### config.mk
export PLATFORM = asap7
export DESIGN_NAME = simd_decode_stage
export DESIGN_NICKNAME = d
export VERILOG_FILES = /design/src/rtl/simd_decode_stage.sv
export SDC_FILE = /design/constraint.sdc
export NUM_CORES = 1
export LEC_CHECK = 0
export BUFFER_PORTS_ARGS = -buffer_cell BUFx2_ASAP7_75t_R
export CELL_PAD_IN_SITES_DETAIL_PLACEMENT = 2
export CELL_PAD_IN_SITES_GLOBAL_PLACEMENT = 2
export CORE_ASPECT_RATIO = 2
export CORE_MARGIN = 1
export CORE_UTILIZATION = 41
export CORNER = WC
export CTS_CLUSTER_SIZE = 16
export DETAILED_ROUTE_END_ITERATION = 10
export PLACE_DENSITY = 0.95
export SYNTH_ARGS = -nofsm -noshare
export SYNTH_HDL_FRONTEND = slang
export SYNTH_SLANG_ARGS = --single-unit
### constraint.sdc
# times in ps, capacitances in fF
create_clock -name clk -period 1000 [get_ports clk]
set_clock_uncertainty 15 [all_clocks]
set_input_delay 50 -clock clk [delete_from_list [all_inputs] [get_ports clk]]
set_output_delay 50 -clock clk [all_outputs]
set_load 5 [all_outputs]
### src/rtl/simd_decode_stage.sv
// Instruction FIFO feeding a decode/output register with valid/ready handoff.
// A RET halts issue until flush; illegal words are counted with saturation.
module simd_decode_stage #(
    parameter int DEPTH = 4,
    parameter int IMM_W = 32,
    parameter int CNT_W = 8
) (
    input  logic                     clk,
    input  logic                     rst_n,
    input  logic                     flush,
    input  logic                     in_valid,
    output logic                     in_ready,
    input  logic [31:0]              in_instr,
    output logic                     out_valid,
    input  logic                     out_ready,
    output logic [3:0]               out_type,
    output logic [4:0]               out_rd,
    output logic [4:0]               out_rn,
    output logic [4:0]               out_rm,
    output logic [5:0]               out_shamt,
    output logic [8:0]               out_addr,
    output logic [IMM_W-1:0]         out_imm,
    output logic                     out_illegal,
    output logic                     halted,
    output logic [$clog2(DEPTH):0]   occupancy,
    output logic [CNT_W-1:0]         illegal_cnt
);
    localparam int AW = $clog2(DEPTH);
    localparam logic [AW:0] FULL_CNT = (AW+1)'(DEPTH);

    typedef enum logic {RUN = 1'b0, HALTED = 1'b1} state_t;

    logic [31:0]      mem_q [DEPTH];
    logic [AW-1:0]    wr_ptr_q, rd_ptr_q;
    logic [AW:0]      count_q, count_d;
    state_t           state_q, state_d;
    logic             out_valid_q;
    logic [3:0]       out_type_q;
    logic             out_illegal_q;
    logic [21:0]      out_word_q;
    logic [CNT_W-1:0] illegal_cnt_q;

    logic [31:0] head;
    logic [3:0]  dec_type;
    logic        dec_illegal;
    logic        push, pop, is_run;

    assign head = mem_q[rd_ptr_q];

    // Head is read asynchronously so a word pushed in cycle N can issue in N+2.
    always_comb begin
        dec_type    = 4'd15;
        dec_illegal = 1'b0;
        if (head[31:21] == 11'b0)
            dec_type = 4'd0;
        else if (head[31:21] == 11'b11001011000)
            dec_type = 4'd1;
        else if (head[31:21] == 11'b10011011000)
            dec_type = 4'd2;
        else if (head[31:21] == 11'b10001011000)
            dec_type = 4'd3;
        else if (head[31:21] == 11'b00011110011 && head[15:10] == 6'b001010)
            dec_type = 4'd4;
        else if (head[31:21] == 11'b00011110011 && head[15:10] == 6'b001110)
            dec_type = 4'd5;
        else if (head[31:21] == 11'b10101010101)
            dec_type = 4'd6;
        else if (head[31:22] == 10'b1001000100)
            dec_type = 4'd7;
        else if (head[31:21] == 11'b11010110010)
            dec_type = 4'd8;
        else
            dec_illegal = 1'b1;
    end

    // FSM: state register
    always_ff @(posedge clk) begin
        if (!rst_n)
            state_q <= RUN;
        else
            state_q <= state_d;
    end

    // FSM: next state
    always_comb begin
        state_d = state_q;
        if (flush)
            state_d = RUN;
        else if (pop && dec_type == 4'd8)
            state_d = HALTED;
    end

    // FSM: outputs and handshake qualifiers
    always_comb begin
        is_run   = (state_q == RUN);
        halted   = (state_q == HALTED);
        in_ready = (count_q != FULL_CNT) && is_run && !flush;
        push     = in_valid && in_ready;
        pop      = is_run && (count_q != '0) && (!out_valid_q || out_ready) && !flush;
    end

    always_comb begin
        count_d = count_q;
        if (push && !pop)
            count_d = count_q + 1'b1;
        else if (pop && !push)
            count_d = count_q - 1'b1;
    end

    always_ff @(posedge clk) begin
        if (push)
            mem_q[wr_ptr_q] <= in_instr;
    end

    always_ff @(posedge clk) begin
        if (!rst_n || flush) begin
            wr_ptr_q <= '0;
            rd_ptr_q <= '0;
            count_q  <= '0;
        end else begin
            if (push)
                wr_ptr_q <= wr_ptr_q + 1'b1;
            if (pop)
                rd_ptr_q <= rd_ptr_q + 1'b1;
            count_q <= count_d;
        end
    end

    always_ff @(posedge clk) begin
        if (!rst_n) begin
            out_valid_q   <= 1'b0;
            out_type_q    <= 4'd0;
            out_illegal_q <= 1'b0;
            out_word_q    <= '0;
        end else if (flush) begin
            out_valid_q <= 1'b0;
        end else if (pop) begin
            out_valid_q   <= 1'b1;
            out_type_q    <= dec_type;
            out_illegal_q <= dec_illegal;
            out_word_q    <= head[21:0];
        end else if (out_valid_q && out_ready) begin
            out_valid_q <= 1'b0;
        end
    end

    always_ff @(posedge clk) begin
        if (!rst_n)
            illegal_cnt_q <= '0;
        else if (pop && dec_illegal && illegal_cnt_q != {CNT_W{1'b1}})
            illegal_cnt_q <= illegal_cnt_q + 1'b1;
    end

    assign out_valid   = out_valid_q;
    assign out_type    = out_type_q;
    assign out_illegal = out_illegal_q;
    assign out_rd      = out_word_q[4:0];
    assign out_rn      = out_word_q[9:5];
    assign out_rm      = out_word_q[20:16];
    assign out_shamt   = out_word_q[15:10];
    assign out_addr    = out_word_q[20:12];
    assign out_imm     = IMM_W'(out_word_q[21:10]);
    assign occupancy   = count_q;
    assign illegal_cnt = illegal_cnt_q;
endmodule
### asap7_excerpts/config.mk
# Some lines of asap7/config.mk
# A value set with ?= is a default, which the design's own settings replace.
export DONT_USE_CELLS          = *x1p*_ASAP7* *xp*_ASAP7*
export DONT_USE_CELLS          += SDF* ICG*
export IO_PLACER_H             ?= M4
export IO_PLACER_V             ?= M5
export PLACE_DENSITY ?= 0.60
export MIN_ROUTING_LAYER       ?= M2
export MIN_CLK_ROUTING_LAYER   ?= M4
export MAX_ROUTING_LAYER       ?= M7
### asap7_excerpts/tech.lef
# Some lines of asap7/lef/asap7_tech_1x_201209.lef
LAYER M2
  TYPE ROUTING ;
  DIRECTION HORIZONTAL ;
  WIDTH 0.018 ;
  PITCH 0.045 0.036 ;
END M2
LAYER M3
  TYPE ROUTING ;
  DIRECTION VERTICAL ;
  PITCH 0.036 ;
  WIDTH 0.018 ;
END M3
LAYER M4
  TYPE ROUTING ;
  DIRECTION HORIZONTAL ;
  PITCH 0.048 ;
  WIDTH 0.024 ;
END M4
LAYER M5
  TYPE ROUTING ;
  DIRECTION VERTICAL ;
  PITCH 0.048 ;
  WIDTH 0.024 ;
END M5
LAYER M6
  TYPE ROUTING ;
  DIRECTION HORIZONTAL ;
  PITCH 0.064 ;
  WIDTH 0.032 ;
END M6
LAYER M7
  TYPE ROUTING ;
  DIRECTION VERTICAL ;
  PITCH 0.064 ;
  WIDTH 0.032 ;
  TYPE ROUTING ;
  DIRECTION VERTICAL ;
END M7
# Some lines of asap7/lef/asap7sc7p5t_28_R_1x_220121a.lef
SITE asap7sc7p5t
  CLASS CORE ;
  SIZE 0.054 BY 0.270 ;
END asap7sc7p5t
### asap7_excerpts/setRC.tcl
# Some lines of asap7/setRC.tcl
# Resistance in kohm and capacitance in fF, per um of wire. Final timing uses extracted values instead.
set_layer_rc -layer M2 -resistance 4.62311E-02 -capacitance 1.84542E-01
set_layer_rc -layer M3 -resistance 3.63251E-02 -capacitance 1.53955E-01
set_layer_rc -layer M4 -resistance 2.03083E-02 -capacitance 1.89434E-01
set_layer_rc -layer M5 -resistance 1.93005E-02 -capacitance 1.71593E-01
set_layer_rc -layer M6 -resistance 1.18619E-02 -capacitance 1.76146E-01
set_layer_rc -layer M7 -resistance 1.25311E-02 -capacitance 1.47030E-01
set_wire_rc -signal -resistance 3.23151E-02 -capacitance 1.73323E-01
set_wire_rc -clock -resistance 5.13971E-02 -capacitance 1.44549E-01
### asap7_excerpts/cells.lib
/* An excerpt, not the whole library; the values are those that the flow read. Cells: for some kinds
   of gate, the type with the most instances after synthesis of run 1. It also covers part of the
   worst setup path after synthesis of run 1. Some of that path's arcs have their delay table, with
   only the index points near the path's slews and loads. Where several tables fit an arc's edges,
   the slowest sets its delay; tables that set no delay on this path are left out. The other tables
   are samples, cut to their first index points. Units and nominal conditions, the same in each
   file, are given once. Other cells, attributes and tables are omitted. */
/* asap7/lib/NLDM/asap7sc7p5t_AO_RVT_SS_nldm_211120.lib.gz */
library (asap7sc7p5t_AO_RVT_SS_nldm_211120) {
  delay_model : table_lookup;
  capacitive_load_unit (1,ff);
  leakage_power_unit : "1pW";
  time_unit : "1ps";
  voltage_unit : "1V";
  nom_temperature : 100;
  nom_voltage : 0.63;
  operating_conditions (PVT_0P63V_100C) {
    process : 1;
    temperature : 100;
    voltage : 0.63;
  }
  lu_table_template (delay_template_7x7_x1) {
    variable_1 : input_net_transition;
    variable_2 : total_output_net_capacitance;
  }
  cell (AO21x1_ASAP7_75t_R) {
    area : 0.08748;
    leakage_power () {
      value : 1595.57;
    }
    pin (Y) {
      direction : output;
      function : "(A1 * A2) + (B)";
      max_capacitance : 46.08;
      timing () {
        related_pin : "B";
        timing_sense : positive_unate;
        timing_type : combinational;
        when : "(!A1 * A2)";
        cell_fall (delay_template_7x7_x1) {
          index_1 ("5, 10, 20");
          index_2 ("0.72, 1.44");
          values ( \
            "31.2939, 35.9284", \
            "32.5565, 37.1781", \
            "34.9007, 39.5338" \
          );
        }
      }
    }
    pin (A1) {
      direction : input;
      capacitance : 0.514506;
    }
    pin (A2) {
      direction : input;
      capacitance : 0.528252;
    }
    pin (B) {
      direction : input;
      capacitance : 0.529141;
    }
  }
}
/* asap7/lib/NLDM/asap7sc7p5t_INVBUF_RVT_SS_nldm_220122.lib.gz */
library (asap7sc7p5t_INVBUF_RVT_SS_nldm_211120) {
  lu_table_template (delay_template_7x7_x1) {
    variable_1 : input_net_transition;
    variable_2 : total_output_net_capacitance;
  }
  cell (BUFx2_ASAP7_75t_R) {
    area : 0.0729;
    leakage_power () {
      value : 1885.9;
    }
    pin (Y) {
      direction : output;
      function : "A";
      max_capacitance : 92.16;
    }
    pin (A) {
      direction : input;
      capacitance : 0.5065;
    }
  }
  cell (BUFx3_ASAP7_75t_R) {
    area : 0.08748;
    pin (Y) {
      direction : output;
      function : "A";
      max_capacitance : 92.16;
      timing () {
        related_pin : "A";
        timing_sense : positive_unate;
        timing_type : combinational;
        cell_rise (delay_template_7x7_x1) {
          index_1 ("5, 10, 20");
          index_2 ("1.44, 2.88, 5.76");
          values ( \
            "21.6123, 25.3873, 32.0785", \
            "23.3848, 27.1437, 33.8478", \
            "27.1431, 30.8771, 37.5719" \
          );
        }
      }
    }
    pin (A) {
      direction : input;
      capacitance : 0.587707;
    }
  }
  cell (INVx1_ASAP7_75t_R) {
    area : 0.04374;
    leakage_power () {
      value : 707.158;
    }
    pin (Y) {
      direction : output;
      function : "!A";
      max_capacitance : 46.08;
    }
    pin (A) {
      direction : input;
      capacitance : 0.578766;
    }
  }
}
/* asap7/lib/NLDM/asap7sc7p5t_OA_RVT_SS_nldm_211120.lib.gz */
library (asap7sc7p5t_OA_RVT_SS_nldm_211120) {
  lu_table_template (delay_template_7x7_x1) {
    variable_1 : input_net_transition;
    variable_2 : total_output_net_capacitance;
  }
  cell (OA211x2_ASAP7_75t_R) {
    area : 0.11664;
    pin (Y) {
      direction : output;
      function : "(A1 * B * C) + (A2 * B * C)";
      max_capacitance : 92.16;
      timing () {
        related_pin : "A2";
        timing_sense : positive_unate;
        timing_type : combinational;
        cell_rise (delay_template_7x7_x1) {
          index_1 ("10, 20, 40");
          index_2 ("1.44, 2.88, 5.76");
          values ( \
            "38.6386, 45.1171, 56.013", \
            "41.541, 48.0157, 58.9054", \
            "47.8231, 54.2805, 65.1626" \
          );
        }
      }
    }
    pin (A1) {
      direction : input;
      capacitance : 0.452518;
    }
    pin (A2) {
      direction : input;
      capacitance : 0.481403;
    }
    pin (B) {
      direction : input;
      capacitance : 0.364942;
    }
    pin (C) {
      direction : input;
      capacitance : 0.375156;
    }
  }
}
/* asap7/lib/NLDM/asap7sc7p5t_SEQ_RVT_SS_nldm_220123.lib */
library (asap7sc7p5t_SEQ_RVT_SS_nldm_220123) {
  lu_table_template (delay_template_7x7) {
    variable_1 : input_net_transition;
    variable_2 : total_output_net_capacitance;
  }
  power_lut_template (passive_power_template_7x1) {
    variable_1 : input_transition_time;
  }
  cell (DFFHQNx1_ASAP7_75t_R) {
    area : 0.2916;
    leakage_power () {
      value : 3148.24;
    }
    pin (QN) {
      direction : output;
      function : "IQN";
      max_capacitance : 46.08;
      timing () {
        related_pin : "CLK";
        timing_sense : non_unate;
        timing_type : rising_edge;
        cell_rise (delay_template_7x7) {
          index_1 ("5, 10");
          index_2 ("2.88, 5.76");
          values ( \
            "89.0468, 110.158", \
            "90.8545, 111.962" \
          );
        }
      }
    }
    pin (CLK) {
      direction : input;
      capacitance : 0.446638;
      internal_power () {
        when : "(!D * !QN)";
        fall_power (passive_power_template_7x1) {
          index_1 ("5, 10");
          values ( \
            "0.451302, 0.449199" \
          );
        }
      }
    }
    pin (D) {
      direction : input;
      capacitance : 0.524726;
    }
    ff (IQN,IQNN) {
      clocked_on : "CLK";
      next_state : "!D";
    }
  }
}
/* asap7/lib/NLDM/asap7sc7p5t_SIMPLE_RVT_SS_nldm_211120.lib.gz */
library (asap7sc7p5t_SIMPLE_RVT_SS_nldm_211120) {
  power_lut_template (power_template_7x7_x1) {
    variable_1 : input_transition_time;
    variable_2 : total_output_net_capacitance;
  }
  cell (NOR2x1_ASAP7_75t_R) {
    area : 0.08748;
    leakage_power () {
      value : 1352.53;
    }
    pin (Y) {
      direction : output;
      function : "(!A * !B)";
      max_capacitance : 46.08;
      internal_power () {
        related_pin : "B";
        rise_power (power_template_7x7_x1) {
          index_1 ("5, 10");
          index_2 ("0.72, 1.44");
          values ( \
            "0.179063, 0.181669", \
            "0.174262, 0.177388" \
          );
        }
      }
    }
    pin (A) {
      direction : input;
      capacitance : 0.940205;
    }
    pin (B) {
      direction : input;
      capacitance : 0.955654;
    }
  }
}
; ---- Yosys cells after proc, flatten, opt, wreduce, memory -nomap -nowiden
; Memories as Yosys holds them, arrays and structs flattened. A register that Yosys moved wholly into a read port is not among the register bits.
; Cells that the tools add are included.
[totals]
mem_count = 1
ram_bits = 128
wordCells = 83
in_bits = 37
out_inout_bits = 81
ff_bits = 44
[memory_table]
columns = name, depth, width, read_ports, rd_ports_with_merged_regs, wr, line_no
row1 = mem_q, 4, 32, 1, 1, 1, 33  ; logic [31:0] mem_q [DEPTH];
[op_classes]
n_addsub = 5
bitwise = 3
reduce_logical = 27
n_eq_ne = 12
n_mux = 26
[ops]
columns = op, n
row1 = $eq 11x11->1 const B, 5
row2 = $mux 4, 8
row3 = $logic_and 1x1->1, 14
row4 = $mux 1, 13
row5 = $eq 6x4->1 const B, 2
row6 = $eq 11x8->1 const B, 1
row7 = $logic_not 11->1, 1
row8 = $eq 10x10->1 const B, 1
row9 = $mux 3, 3
row10 = $add 8x1->8 const B, 1
row11 = $ne 8x8->1 const B, 1
row12 = $logic_not 1->1, 5
row13 = $add 2x1->2 const B, 2
row14 = $eq 4x4->1 const B, 1
row15 = $mux 2, 2
row16 = $reduce_bool 2->1, 2
row17 = $add 3x1->3 const B, 1
row18 = $ne 3x3->1 const B, 1
row19 = $not 1->1, 3
row20 = $reduce_bool 3->1, 1
row21 = $sub 3x1->3 const B, 1
row22 = $logic_or 1x1->1, 2
row23 = $reduce_and 2->1, 1
row24 = $reduce_or 2->1, 1

; ---- Logic depth before layout (Yosys ltp)
; Gate-level depths: netlist of run 1.
[logic_depth]
depth_word = 12
depth_mapped = 13
ltp_nobuf = 8

; ---- Least setup slack after synthesis of run 1
; No wires, ideal clock.
[synth_timing]
kind = reg2reg
from = register (tool-made name)
to = register illegal_cnt_q[3] (netlist: illegal_cnt[3])
setup_slack_ps = 393.2
setup_time_ps = 27.3
t_required_ps = 957.7
arrival_ps = 564.5
period_less_slack_ps = 606.8
path_buffers = 3
stages_incl_launch_ff = 12
cell_sequence = DFFHQNx1 > INVx1 > BUFx2 > OA211x2 > AO21x1 > OR4x1 > OR4x1 > AND3x1 > BUFx6f > NAND2x1 > OA211x2 > BUFx3
[synth_rtl]
columns = item, line_no
row1 = end signal: assignment, 151  ; illegal_cnt_q <= illegal_cnt_q + 1'b1;
row2 = end: declaration, 41  ; logic [CNT_W-1:0] illegal_cnt_q;

; ---- Use of the excerpt's cells after synthesis of run 1
[synth_cell_usage]
columns = cell_type, n, area_um2
row1 = DFFHQNx1, 174, 50.738
row2 = NOR2x1, 142, 12.422
row3 = AO21x1, 136, 11.897
row4 = BUFx2, 115, 8.384
row5 = INVx1, 103, 4.505
row6 = OA211x2, 80, 9.331
row7 = BUFx3, 7, 0.612
row8 = other types (28), 217, 23.080
row9 = all cells, 974, 120.970

; ---- Cell delays on the worst setup path before layout of run 1
; No wires, ideal clock.
[synth_path_start]
kind = reg2reg
launch_clock_arrival_ps = 0.0
[synth_path_arcs]
columns = cell_type, pins, edges, in_slew_ps, load_cap_fF, cell_delay_ps
row1 = DFFHQNx1, CLK -> QN, rise -> rise, 0.0, 2.96, 87.8
row2 = INVx1, A -> Y, rise -> fall, 59.9, 2.49, 35.2
row3 = BUFx2, A -> Y, fall -> fall, 38.3, 5.09, 50.1
row4 = OA211x2, C -> Y, fall -> fall, 32.6, 0.53, 61.0
row5 = AO21x1, B -> Y, fall -> fall, 19.8, 0.99, 36.6
row6 = OR4x1, C -> Y, fall -> fall, 18.2, 0.52, 56.7
row7 = OR4x1, D -> Y, fall -> fall, 20.3, 2.40, 72.8
row8 = AND3x1, C -> Y, fall -> fall, 39.5, 1.12, 36.2
row9 = BUFx6f, A -> Y, fall -> fall, 16.9, 7.53, 32.8
row10 = NAND2x1, A -> Y, fall -> rise, 19.9, 1.93, 28.3
row11 = OA211x2, A2 -> Y, rise -> rise, 38.5, 0.59, 43.5
row12 = BUFx3, A -> Y, rise -> rise, 16.8, 0.52, 23.5
[synth_capture]
arrival_ps = 564.5
t_required_ps = 957.7
setup_slack_ps = 393.2

==> results of run 1 <==
layer usage:
layer | routed length, um | share of wire | global-route usage
M2 | 1090 | 0.37 | 0.198
M3 | 1650 | 0.55 | 0.226
M4 | 164 | 0.055 | 0.0229
M5 | 73 | 0.024 | 0.0259
M6 | 0 | 0 | 0
M7 | 0 | 0 | 0
area by class of cell:
type | count | area [um^2]
tie | 20 | 0.875
clock buffer | 26 | 6.50
sequential | 174 | 50.8
fill | 1871 | 153
tap | 178 | 5.19
timing repair buffer | 174 | 12.9
inverter | 104 | 4.59
multi-input combinational | 568 | 55.8
clock inverter | 6 | 0.583
registers in the layout, indices dropped and copies added (netlist names), named ones only:
name	count
out_valid	1
occupancy	3
out_type	4
mem_q	128
halted	1
wr_ptr_q	2
illegal_cnt	8
rd_ptr_q	2
out_illegal	1
out_word_q	22
through the flow:
stage | area (um^2) | util | worst slack (ps) | cells
floorplan | 122 | - | 393 | 993
global placement | 125 | 0.431 | 250 | 1151
detailed placement | 125 | 0.431 | 238 | 1151
CTS | 137 | 0.472 | 230 | 1250
global route | 137 | 0.472 | 201 | 1250
finish | 137 | 0.472 | 218 | 1250
worst min-delay path by stage:
stage / startpoint / end
after floorplan: in_instr[20] / mem_q[1][20]$_DFFE_PP_
after global placement: illegal_cnt[7]$_SDFFE_PN0P_ / illegal_cnt[7]$_SDFFE_PN0P_
after detailed placement: illegal_cnt[7]$_SDFFE_PN0P_ / illegal_cnt[7]$_SDFFE_PN0P_
after CTS: in_instr[28] / mem_q[0][28]$_DFFE_PP_
after global routing: in_instr[0] / mem_q[0][0]$_DFFE_PP_
final: in_instr[28] / mem_q[0][28]$_DFFE_PP_
cells in the final DEF, fill, tap and decap left out, types with 20 or more instances in the layout:
cell type	netlist	layout
NOR2x1	142	142
OA211x2	80	80
NAND2x1	64	64
AO21x1	136	136
DFFHQNx1	174	172
OR3x1	23	23
AND2x2	28	28
TIELOx1	1	20
INVx1	103	102
BUFx2	115	175
cells in the mapped netlist, drive strengths merged:
cell type,number
NAND2,64
AOI22,1
OR4,9
AO31,5
AO21,136
OR5,2
TIELO,1
NAND3,3
NOR3,1
AO32,2
OAI21,6
NOR2,142
XNOR2,6
BUF,127
OR2,18
AND3,11
INV,104
OA211,80
AOI21,1
AND5,5
AO211,7
DFFHQN,174
OR3,23
OA221,1
OA21,8
AND4,4
AND2,28
AO22,2
AOI211,2
OA22,1
worst max-delay path: cells and delay by family (launching register included):
kind / cells / cell delay [ps]
and+or+nand+nor: 5 / 290
DFF: 1 / 174
AOI/OAI and AO/OA: 3 / 167
buffers and inverters: 1 / 95
report_power, final:
| group | switching (mW) | total, mW | internal [mW] | leakage (nW) |
|---|---|---|---|---|
| Sequential | 0.0171 | 0.215 | 0.197 | 533 |
| Clock | 0.0682 | 0.178 | 0.109 | 148 |
| Combinational | 0.0447 | 0.0947 | 0.0490 | 989 |
| Total | 0.130 | 0.487 | 0.356 | 1670 |
logic make-up after synthesis:
| group | share of synthesized area |
|---|---|
| AO/OA/AOI/OAI | 0.223 |
| XOR/XNOR | 0.00795 |
| AND/OR/NAND/NOR | 0.230 |
| buffers and inverters | 0.119 |
| flip-flops | 0.419 |
| other | 0.000362 |
==> parameters.txt, run 1 <==
Parameter                              Value

Status
  Status ... completed

Clock tree
  Number of buffers created by CTS ... 17
  Bufs on Longest Clock Path ... 2
  H-tree lvl count ... 4
  Number of buffers inserted by post-CTS setup repair ... 0
  Resize count post-CTS ... 0
  Insertion delay to the later sink of the worst-skew pair ... 117 ps
  Clock tree from TritonCTS ... done
  # clock sinks ... 174
  Clock transition time at the flip-flop clock pins of the worst setup and hold paths ... 20 ps
  Number of buffers inserted by hold repair at cts ... 67
  Cell at the root of the clock tree ... BUFx8

Synth
  Register bit total from synthesis ... 174
  Post-Syn Instances ... 974
  Portion of synthesized cell area occupied by the leading cell type ... 0.419
  Register area share after synthesis ... 0.419
  Cell variety after synth ... 35
  Ranking of synthesized cells by area ... DFFHQNx1, NOR2x1, AO21x1
  Largest area contributor in the synthesized netlist ... DFFHQNx1
  Warnings from Yosys ... 1
  Mean cell area of the mapped netlist ... 0.124 um^2
  Synthesized area ... 121 um^2

Detailed routing
  Remaining DRCs ... 0
  Antenna Violating Nets Remaining ... 0
  Detailed-router iteration count before antenna repair ... 3
  Overall routed net length ... 2980 um
  Total number of vias ... 8,375
  Detailed Route Iter0 Violations ... 175
  Average via count per standard cell ... 6.70
  Routed wire per std cell ... 2.39 um

Power and ir drop
  IR Drop Worst-Case VDD ... 1.43 mV
  Static leakage power ... 1670 nW
  Post-layout total power ... 487 uW
  Power per unit of standard cell area ... 3550 mW/mm^2

Setup path
  Worst setup path endpoint ... illegal_cnt[2]$_SDFFE_PN0P_
  Path type of the worst setup path ... reg -> reg
  Req. time, crit path ... 1074 ps
  Critical path startpoint category ... flip-flop
  Maximum fanout encountered on the critical timing path ... 39
  Worst-case reg-to-reg path depth ... 9
  Endpoint of the worst-slack reg-to-reg timing path ... illegal_cnt[2]$_SDFFE_PN0P_
  Flop2flop setup slack ... 218 ps
  Crit path capture type ... flip-flop
  Ordered list of cells on the worst path ... BUFx5, NAND2x1, OA211x2, OR4x1, OR5x1, OA21x2, AND4x1, NAND2x1, OA211x2
  Worst EP arrival ... 856 ps
  Max incr delay on CP ... 174 ps
  Library cell contributing the largest single delay on the critical path ... DFFHQNx3

Place
  Placed wire-length estimate after detailed placement ... 1840 um
  Final estimated routing congestion in global placement ... 0.545
  Number of buffers added on ports ... 97

Timing
  Relative slew slack ... 0.163
  FMAX ... 1.28 GHz
  Minimum clock period ... 782 ps
  Setup Total Neg Slack ... 0 ps
  Fin. Hold Viols ... 0
  Final setup fails ... 0
  Final Max Slew Viols ... 0
  RSZ-0062 raised after global routing ... no
  Share of the clock period used by the worst path ... 0.782
  Worst-Margin Slew ... 268 ps
  Final Hold Slack ... 9.81 ps

Worst hold path
  Worst Hold Path Cells ... 4
  Worst Hold Class ... in -> reg

Floorplanning
  Ports placed on the boundary ... 118
  Height of the die ... 26.3 um
  Initial Util ... 0.416
  Die Outline Area ... 372 um^2
  Die boundary width ... 14.1 um
  Floorplan row count ... 89
  Core footprint ... 291 um^2

Global routing
  Wire length of the first global-routing pass ... 4630 um
  Maximum number of pins on one net before global-route repair ... 64
  Total congestion overflow ... 0
  Global routing usage summed across all routing layers ... 0.0985
  Vias in the first global route ... 8,567

Final layout
  Number of inserted diodes ... 0
  Area growth from synthesis to layout ... 13.4%
  Layout cell share with drive strength beyond 1 ... 0.340
  Final Net Count ... 1,096

Job
  Number of maximum-capacitance violations ... 0
Note: power is estimated with default switching activity, not from simulation.
==> run 2: changes to the inputs <==
ABC_AREA = 1   (was unset)
CORE_UTILIZATION = 39   (was 41)
PLACE_DENSITY = 0.94   (was 0.95)
clock period = 780 ps   (was 1000 ps; I/O delays follow)
==> run 2 against run 1 <==
Wire length increased by 4.3%. Cell area up 9.8%. Power rose by 29%. Via count up 4.9%. Synthesized cell count rose by 2.0%. Largest power group unchanged.
==> parameters.txt, run 2 <==
Parameter                              Value

Power and ir drop
  Internal power summed over all cells ... 446 uW (was 356 uW)
  IR Drop Worst-Case VDD ... 1.78 mV (was 1.43 mV)
  Switching power share of the total ... 0.287 (was 0.267)
  Power per unit of standard cell area ... 4170 mW/mm^2 (was 3550 mW/mm^2)
  Static leakage power ... 1820 nW (was 1670 nW)
  Net Switching ... 180 uW (was 130 uW)
  Combinational fraction of design power ... 0.195 (was 0.194)
  Sequential Power Share ... 0.430 (was 0.441)
  Power share of the clock group ... 0.376 (was 0.364)

Final layout
  Filler instances ... 2,024 (was 1,871)
  Largest register FFs ... 128 (unchanged)
  Final Net Count ... 1,198 (was 1,096)
  Area growth from synthesis to layout ... 17.8% (was 13.4%)
  Number of inserted diodes ... 0 (unchanged)
  Layout cell share with drive strength beyond 1 ... 0.281 (was 0.340)
  Top library cells by usage in the layout, fill and taps aside ... NOR2x1, BUFx2, DFFHQNx1 (was BUFx2, DFFHQNx1, NOR2x1)
  Layout Utilization ... 0.466 (was 0.472)
  Top register by number of flip-flops ... mem_q (unchanged)
  Filler-free cell count of the finished design ... 1,362 (was 1,250)
  Most frequent standard cell in the layout excluding fill and tap cells ... NOR2x1 (was BUFx2)

Timing
  Setup Total Neg Slack ... 0 ps (unchanged)
  Worst-Margin Slew ... 246 ps (was 268 ps)
  Relative slew slack ... 0.233 (was 0.163)
  Minimum clock period ... 688 ps (was 782 ps)
  Share of the clock period used by the worst path ... 0.883 (was 0.782)
  Final setup fails ... 0 (unchanged)
  Final Max Slew Viols ... 0 (unchanged)
  Fin. Hold Viols ... 0 (unchanged)
  FMAX ... 1.45 GHz (was 1.28 GHz)
  Final Hold Slack ... 3.74 ps (was 9.81 ps)
  RSZ-0062 raised after global routing ... no (unchanged)

Detailed routing
  M3 layer wire length in the routed design ... 1880 um (was 1650 um)
  Routed length on M2 ... 1010 um (was 1090 um)
  Detailed Route Iter0 Violations ... 172 (was 175)
  Detail Route M4 WL ... 139 um (was 164 um)
  Detailed-router iteration count before antenna repair ... 4 (was 3)
  Routed wire per std cell ... 2.28 um (was 2.39 um)
  Antenna Violating Nets Remaining ... 0 (unchanged)
  Remaining DRCs ... 0 (unchanged)
  Average via count per standard cell ... 6.45 (was 6.70)
  Overall routed net length ... 3110 um (was 2980 um)
  Total number of vias ... 8,784 (was 8,375)

Synth
  Xor and xnor area share after synthesis ... 0.0100 (was 0.00795)
  Warnings from Yosys ... 1 (unchanged)
  Share of synthesized cell area in full adder, half adder and majority cells ... 0 (unchanged)
  Cell variety after synth ... 29 (was 35)
  Register bit total from synthesis ... 174 (unchanged)
  Ranking of synthesized cells by area ... DFFHQNx1, NOR2x1, AO21x1 (unchanged)
  Most instantiated flip-flop cell in the synthesis netlist ... DFFHQNx1 (unchanged)
  Post-Syn Instances ... 993 (was 974)
  Synthesized area ... 128 um^2 (was 121 um^2)
  Largest area contributor in the synthesized netlist ... DFFHQNx1 (unchanged)
  Fraction of registers with async set or reset after synthesis ... 0 (unchanged)
  Cell with the most instances after synthesis ... NOR2x1 (was DFFHQNx1)
  Simple-gate share of the synthesized area ... 0.279 (was 0.230)
  Most used standard cells in the synthesized netlist ... NOR2x1, DFFHQNx1, AO21x1 (was DFFHQNx1, NOR2x1, AO21x1)
  Share of the synthesized area in compound gates (AO/OA/AOI/OAI) ... 0.229 (was 0.223)
  Portion of synthesized cell area occupied by the leading cell type ... 0.397 (was 0.419)
  Mean cell area of the mapped netlist ... 0.129 um^2 (was 0.124 um^2)
  Register area share after synthesis ... 0.397 (was 0.419)
  Largest family of logic cells by synthesized area ... simple AND/OR/NAND/NOR gates (unchanged)

Clock tree
  Clock tree from TritonCTS ... done (unchanged)
  Bufs on Longest Clock Path ... 2 (unchanged)
  Clock transition time at the flip-flop clock pins of the worst setup and hold paths ... 21 ps (was 20 ps)
  Cell at the root of the clock tree ... BUFx8 (unchanged)
  H-tree lvl count ... 4 (unchanged)
  Insertion delay to the later sink of the worst-skew pair ... 117 ps (about the same)
  # clock sinks ... 174 (unchanged)
  Resize count post-CTS ... 0 (unchanged)
  Number of buffers created by CTS ... 17 (unchanged)

Global routing
  Maximum number of pins on one net before global-route repair ... 65 (was 64)
  Global routing usage summed across all routing layers ... 0.0944 (was 0.0985)
  Wire length of the first global-routing pass ... 4790 um (was 4630 um)
  Total congestion overflow ... 0 (unchanged)
  Vias in the first global route ... 9,248 (was 8,567)

Setup path
  Path type of the worst setup path ... reg -> reg (unchanged)
  Max incr delay on CP ... 118 ps (was 174 ps)
  Critical path startpoint category ... flip-flop (unchanged)
  Ordered list of cells on the worst path ... BUFx5, OAI21x1, OAI22x1, NAND2x1, NOR2x1, NAND3x1, NAND3x1, NOR2x2, NOR2x2, NOR3x1 (was BUFx5, NAND2x1, OA211x2, OR4x1, OR5x1, OA21x2, AND4x1, NAND2x1, OA211x2)
  Maximum fanout encountered on the critical timing path ... 64 (was 39)
  Worst EP arrival ... 763 ps (was 856 ps)
  Crit path capture type ... flip-flop (unchanged)
  Req. time, crit path ... 854 ps (was 1074 ps)
  Library cell contributing the largest single delay on the critical path ... DFFHQNx3 (unchanged)

Status
  Status ... completed (unchanged)

Floorplanning
  Die Outline Area ... 409 um^2 (was 372 um^2)
  Floorplan row count ... 94 (was 89)
  Initial Util ... 0.395 (was 0.416)
  Die boundary width ... 14.8 um (was 14.1 um)
  Core footprint ... 323 um^2 (was 291 um^2)
  Ports placed on the boundary ... 118 (unchanged)
  Height of the die ... 27.6 um (was 26.3 um)

Place
  Number of buffers added on ports ... 97 (unchanged)
  Cell count after placement ... 1,220 (was 1,151)
  Placed wire-length estimate after detailed placement ... 2190 um (was 1840 um)
  Final estimated routing congestion in global placement ... 0.537 (was 0.545)

Worst hold path
  Worst Hold Class ... in -> reg (unchanged)

Job
  Number of maximum-capacitance violations ... 0 (unchanged)
## run 2: cell count changes after synthesis, sizes merged, moves of 18 or more
cell,before,now
NOR2,142,239
OA211,80,0
INV,104,54
OAI21,6,42
OA21,8,42
AOI21,1,34
BUF,127,94
NAND3,3,26
AND2,28,6
OR3,23,4
NAND2,64,82
## run 2: power by group through the flow
stage               clock (mW)  combinational (mW)  sequential (mW)
floorplan                    0              0.0965            0.273
detailed placement           0               0.112            0.276
global route             0.244               0.128            0.271
CTS                      0.238               0.122            0.270
global placement             0               0.110            0.275
finish                   0.236               0.122            0.270
## run 2: kinds of logic (layout without fill, tap and decap cells)
family / count (synthesis) / after routing
other: 1 / 20
flip-flops: 174 / 174
XOR/XNOR: 8 / 8
AO/OA/AOI/OAI: 287 / 287
AND/OR/NAND/NOR: 375 / 375
buffers and inverters: 148 / 310
## run 2: path summary, 6_finish.rpt
path	slack, ps	startpoint	end	cells after the start
worst min register to register	85	out_word_q[10]$_SDFFE_PN0P_	out_word_q[10]$_SDFFE_PN0P_	2
worst max-delay path	92	flip-flop	out_illegal$_SDFFE_PN0P_	10
worst min-delay path	4	in_instr[27]	mem_q[2][27]$_DFFE_PP_	4
worst max register to register	92	flip-flop	out_illegal$_SDFFE_PN0P_	10
## run 2: per-stage QoR
stage          total power, mW  cell area, um^2  worst slack [ps]
5_1_grt                  0.644              151              69.1
2_1_floorplan            0.370              129               229
3_3_place_gp             0.386              135               113
3_5_place_dp             0.388              135               105
6_report                 0.628              151              91.6
4_1_cts                  0.629              150              98.1
## run 2: routing by layer
metal | GRT usage | share of wire | vias up
M1 | - | - | 3538
M2 | 0.164 | 0.32 | 4880
M3 | 0.237 | 0.60 | 293
M4 | 0.0210 | 0.045 | 73
M5 | 0.0255 | 0.027 | 0
M6 | 0 | 0 | 0
M7 | 0 | 0 | -
## run 2: cell type report
class                      count  area [um^2]  share of cell area
tie                           20        0.875             0.00581
sequential                   174         50.8               0.337
inverter                      54         2.51              0.0166
timing repair buffer         224         16.7               0.111
clock inverter                11         1.78              0.0118
tap                          188         5.48              0.0364
multi-input combinational    670         66.3               0.440
clock buffer                  21         6.23              0.0413
## run 2: critical path: cells and delay by family, from the launching register on
family	cells	cell delay, ps
and+or+nand+nor	7	286
DFF	1	118
buffers and inverters	1	106
AOI/OAI and AO/OA	2	102
## run 2: repair_timing
action / in CTS / in global routing
hold buffers: 105 / 5
endpoints found under the hold margin: 136 / 17
setup buffers: 0 / 0
==> run 3: changes to the inputs <==
clock period = 710 ps   (was 780 ps; I/O delays follow)
==> run 3 against run 2 <==
Cell area up 1.1%. Non-clock buffer count up 15. First-iteration DRC count down 37%. Core utilization up 0.53 points. Largest cell class unchanged.
==> parameters.txt, run 3 (synthesis gave the netlist of run 2 again) <==
Parameter                              Value

Global routing
  GR Layer Usage M2 ... 0.188 (was 0.164)
  GR M3 Demand/Resource ... 0.259 (was 0.237)
  Busiest metal layer after global routing ... M3 (unchanged)
  Global routing usage summed across all routing layers ... 0.104 (was 0.0944)
  Wire length of the first global-routing pass ... 5280 um (was 4790 um)
  Vias in the first global route ... 9,518 (was 9,248)
  Global-route track usage on M4 ... 0.0190 (was 0.0210)
  Maximum number of pins on one net before global-route repair ... 65 (unchanged)
  Total congestion overflow ... 0 (unchanged)

Setup path
  Req. time, crit path ... 779 ps (was 854 ps)
  Endpoint of the worst-slack reg-to-reg timing path ... illegal_cnt[6]$_SDFFE_PN0P_ (was out_illegal$_SDFFE_PN0P_)
  Critical path startpoint category ... flip-flop (unchanged)
  Path type of the worst setup path ... reg -> reg (unchanged)
  Flop2flop setup slack ... 37 ps (was 92 ps)
  Crit path capture type ... flip-flop (unchanged)
  Worst-case reg-to-reg path depth ... 10 (unchanged)
  Worst setup path endpoint ... illegal_cnt[6]$_SDFFE_PN0P_ (was out_illegal$_SDFFE_PN0P_)
  Worst EP arrival ... 742 ps (was 763 ps)
  Maximum fanout encountered on the critical timing path ... 64 (unchanged)

Final layout
  Post-route design area ... 152 um^2 (was 151 um^2)
  Filler instances ... 2,029 (was 2,024)
  Top library cells by usage in the layout, fill and taps aside ... NOR2x1, BUFx2, DFFHQNx1 (unchanged)
  Filler-free cell count of the finished design ... 1,377 (was 1,362)
  Top register by number of flip-flops ... mem_q (unchanged)
  Layout cell share with drive strength beyond 1 ... 0.290 (was 0.281)
  Number of inserted diodes ... 0 (unchanged)
  Area growth from synthesis to layout ... 19.2% (was 17.8%)
  Layout Utilization ... 0.471 (was 0.466)
  Final Net Count ... 1,213 (was 1,198)
  Largest register FFs ... 128 (unchanged)
  Most frequent standard cell in the layout excluding fill and tap cells ... NOR2x1 (unchanged)

Place
  Post-placement worst setup slack ... 59.5 ps (was 105 ps)
  Number of buffers added on ports ... 97 (unchanged)
  Area after DPL ... 135 um^2 (about the same)
  Placed wire-length estimate after detailed placement ... 2180 um (was 2190 um)
  Final estimated routing congestion in global placement ... 0.536 (was 0.537)
  Cell count after placement ... 1,225 (was 1,220)

Worst hold path
  Startpoint of the lowest-slack hold path ... in_instr[20] (was in_instr[27])
  Worst Hold Class ... in -> reg (unchanged)

Power and ir drop
  Power per unit of standard cell area ... 4550 mW/mm^2 (was 4170 mW/mm^2)
  IR Drop Worst-Case VDD ... 1.96 mV (was 1.78 mV)
  Static leakage power ... 1840 nW (was 1820 nW)
  Post-layout total power ... 693 uW (was 628 uW)

Detailed routing
  Overall routed net length ... 3440 um (was 3110 um)
  Routed wire per std cell ... 2.50 um (was 2.28 um)
  Remaining DRCs ... 0 (unchanged)
  Total number of vias ... 9,010 (was 8,784)
  Antenna Violating Nets Remaining ... 0 (unchanged)
  Detailed-router iteration count before antenna repair ... 4 (unchanged)
  Detailed Route Iter0 Violations ... 109 (was 172)
  Average via count per standard cell ... 6.54 (was 6.45)

Clock tree
  Number of buffers created by CTS ... 17 (unchanged)
  Bufs on Longest Clock Path ... 2 (unchanged)
  Resize count post-CTS ... 0 (unchanged)
  Clock tree from TritonCTS ... done (unchanged)
  Insertion delay to the later sink of the worst-skew pair ... 119 ps (was 117 ps)
  H-tree lvl count ... 4 (unchanged)
  Clock transition time at the flip-flop clock pins of the worst setup and hold paths ... 22 ps (was 21 ps)
  # clock sinks ... 174 (unchanged)
  Cell at the root of the clock tree ... BUFx8 (unchanged)

Timing
  Relative slew slack ... 0.322 (was 0.233)
  Worst-Margin Slew ... 217 ps (was 246 ps)
  Final Max Slew Viols ... 0 (unchanged)
  Final Hold Slack ... 2.09 ps (was 3.74 ps)
  Fin. Hold Viols ... 0 (unchanged)
  Share of the clock period used by the worst path ... 0.947 (was 0.883)
  RSZ-0062 raised after global routing ... no (unchanged)
  Post-layout worst setup margin ... 37.4 ps (was 91.6 ps)
  Final setup fails ... 0 (unchanged)
  Setup Total Neg Slack ... 0 ps (unchanged)
  Minimum clock period ... 673 ps (was 688 ps)
  FMAX ... 1.49 GHz (was 1.45 GHz)

Floorplanning
  Floorplan row count ... 94 (unchanged)
  Core footprint ... 323 um^2 (unchanged)
  Height of the die ... 27.6 um (unchanged)
  Die Outline Area ... 409 um^2 (unchanged)
  Die boundary width ... 14.8 um (unchanged)
  Initial Util ... 0.395 (unchanged)
  Ports placed on the boundary ... 118 (unchanged)

Status
  Status ... completed (unchanged)

Job
  Number of maximum-capacitance violations ... 0 (unchanged)
run 3: layout make-up:
cell class,count,area (um^2),area share
clock inverters,14,3.06,0.0201
multi-input cells,670,66.3,0.435
repair buffers,239,17.9,0.117
inverters,54,2.51,0.0165
flip-flops and latches,174,50.8,0.333
tie cells,20,0.875,0.00574
well taps,188,5.48,0.0360
clock buffers,18,5.51,0.0362
run 3: critical path: stages (launching register included):
cell and delay [ps]:
DFFHQNx3 121, BUFx6f 80, OAI21x1 53, OAI22x1 65, NAND3x1 58, NOR2x1 35, NAND3x1 38, NAND2x1 27
NOR2x2 56, NAND3x1 30, AOI21x1 26
run 3: metal layers:
layer | vias to the layer above | wire, um
M1 | 3568 | -
M2 | 5045 | 1120
M3 | 310 | 2060
M4 | 87 | 159
M5 | 0 | 106
M6 | 0 | 0
M7 | - | 0
run 3: worst min path at each step:
stage	depth (start not counted)	to
2_1_floorplan	1	mem_q[3][0]$_DFFE_PP_
3_5_place_dp	2	mem_q[3][26]$_DFFE_PP_
3_3_place_gp	2	mem_q[0][5]$_DFFE_PP_
6_report	4	mem_q[0][20]$_DFFE_PP_
5_1_grt	4	mem_q[0][20]$_DFFE_PP_
4_1_cts	4	mem_q[0][11]$_DFFE_PP_
run 3: repair_timing:
item                      CTS  global route
hold endpoints to repair  136             3
hold buffers              118             2
setup buffers               0             0
run 3: where the power goes:
part	total, mW	switching, mW	internal (mW)
clock	0.258	0.114	0.143
combinational	0.139	0.0745	0.0632
sequential	0.297	0.0235	0.273
total	0.693	0.212	0.479
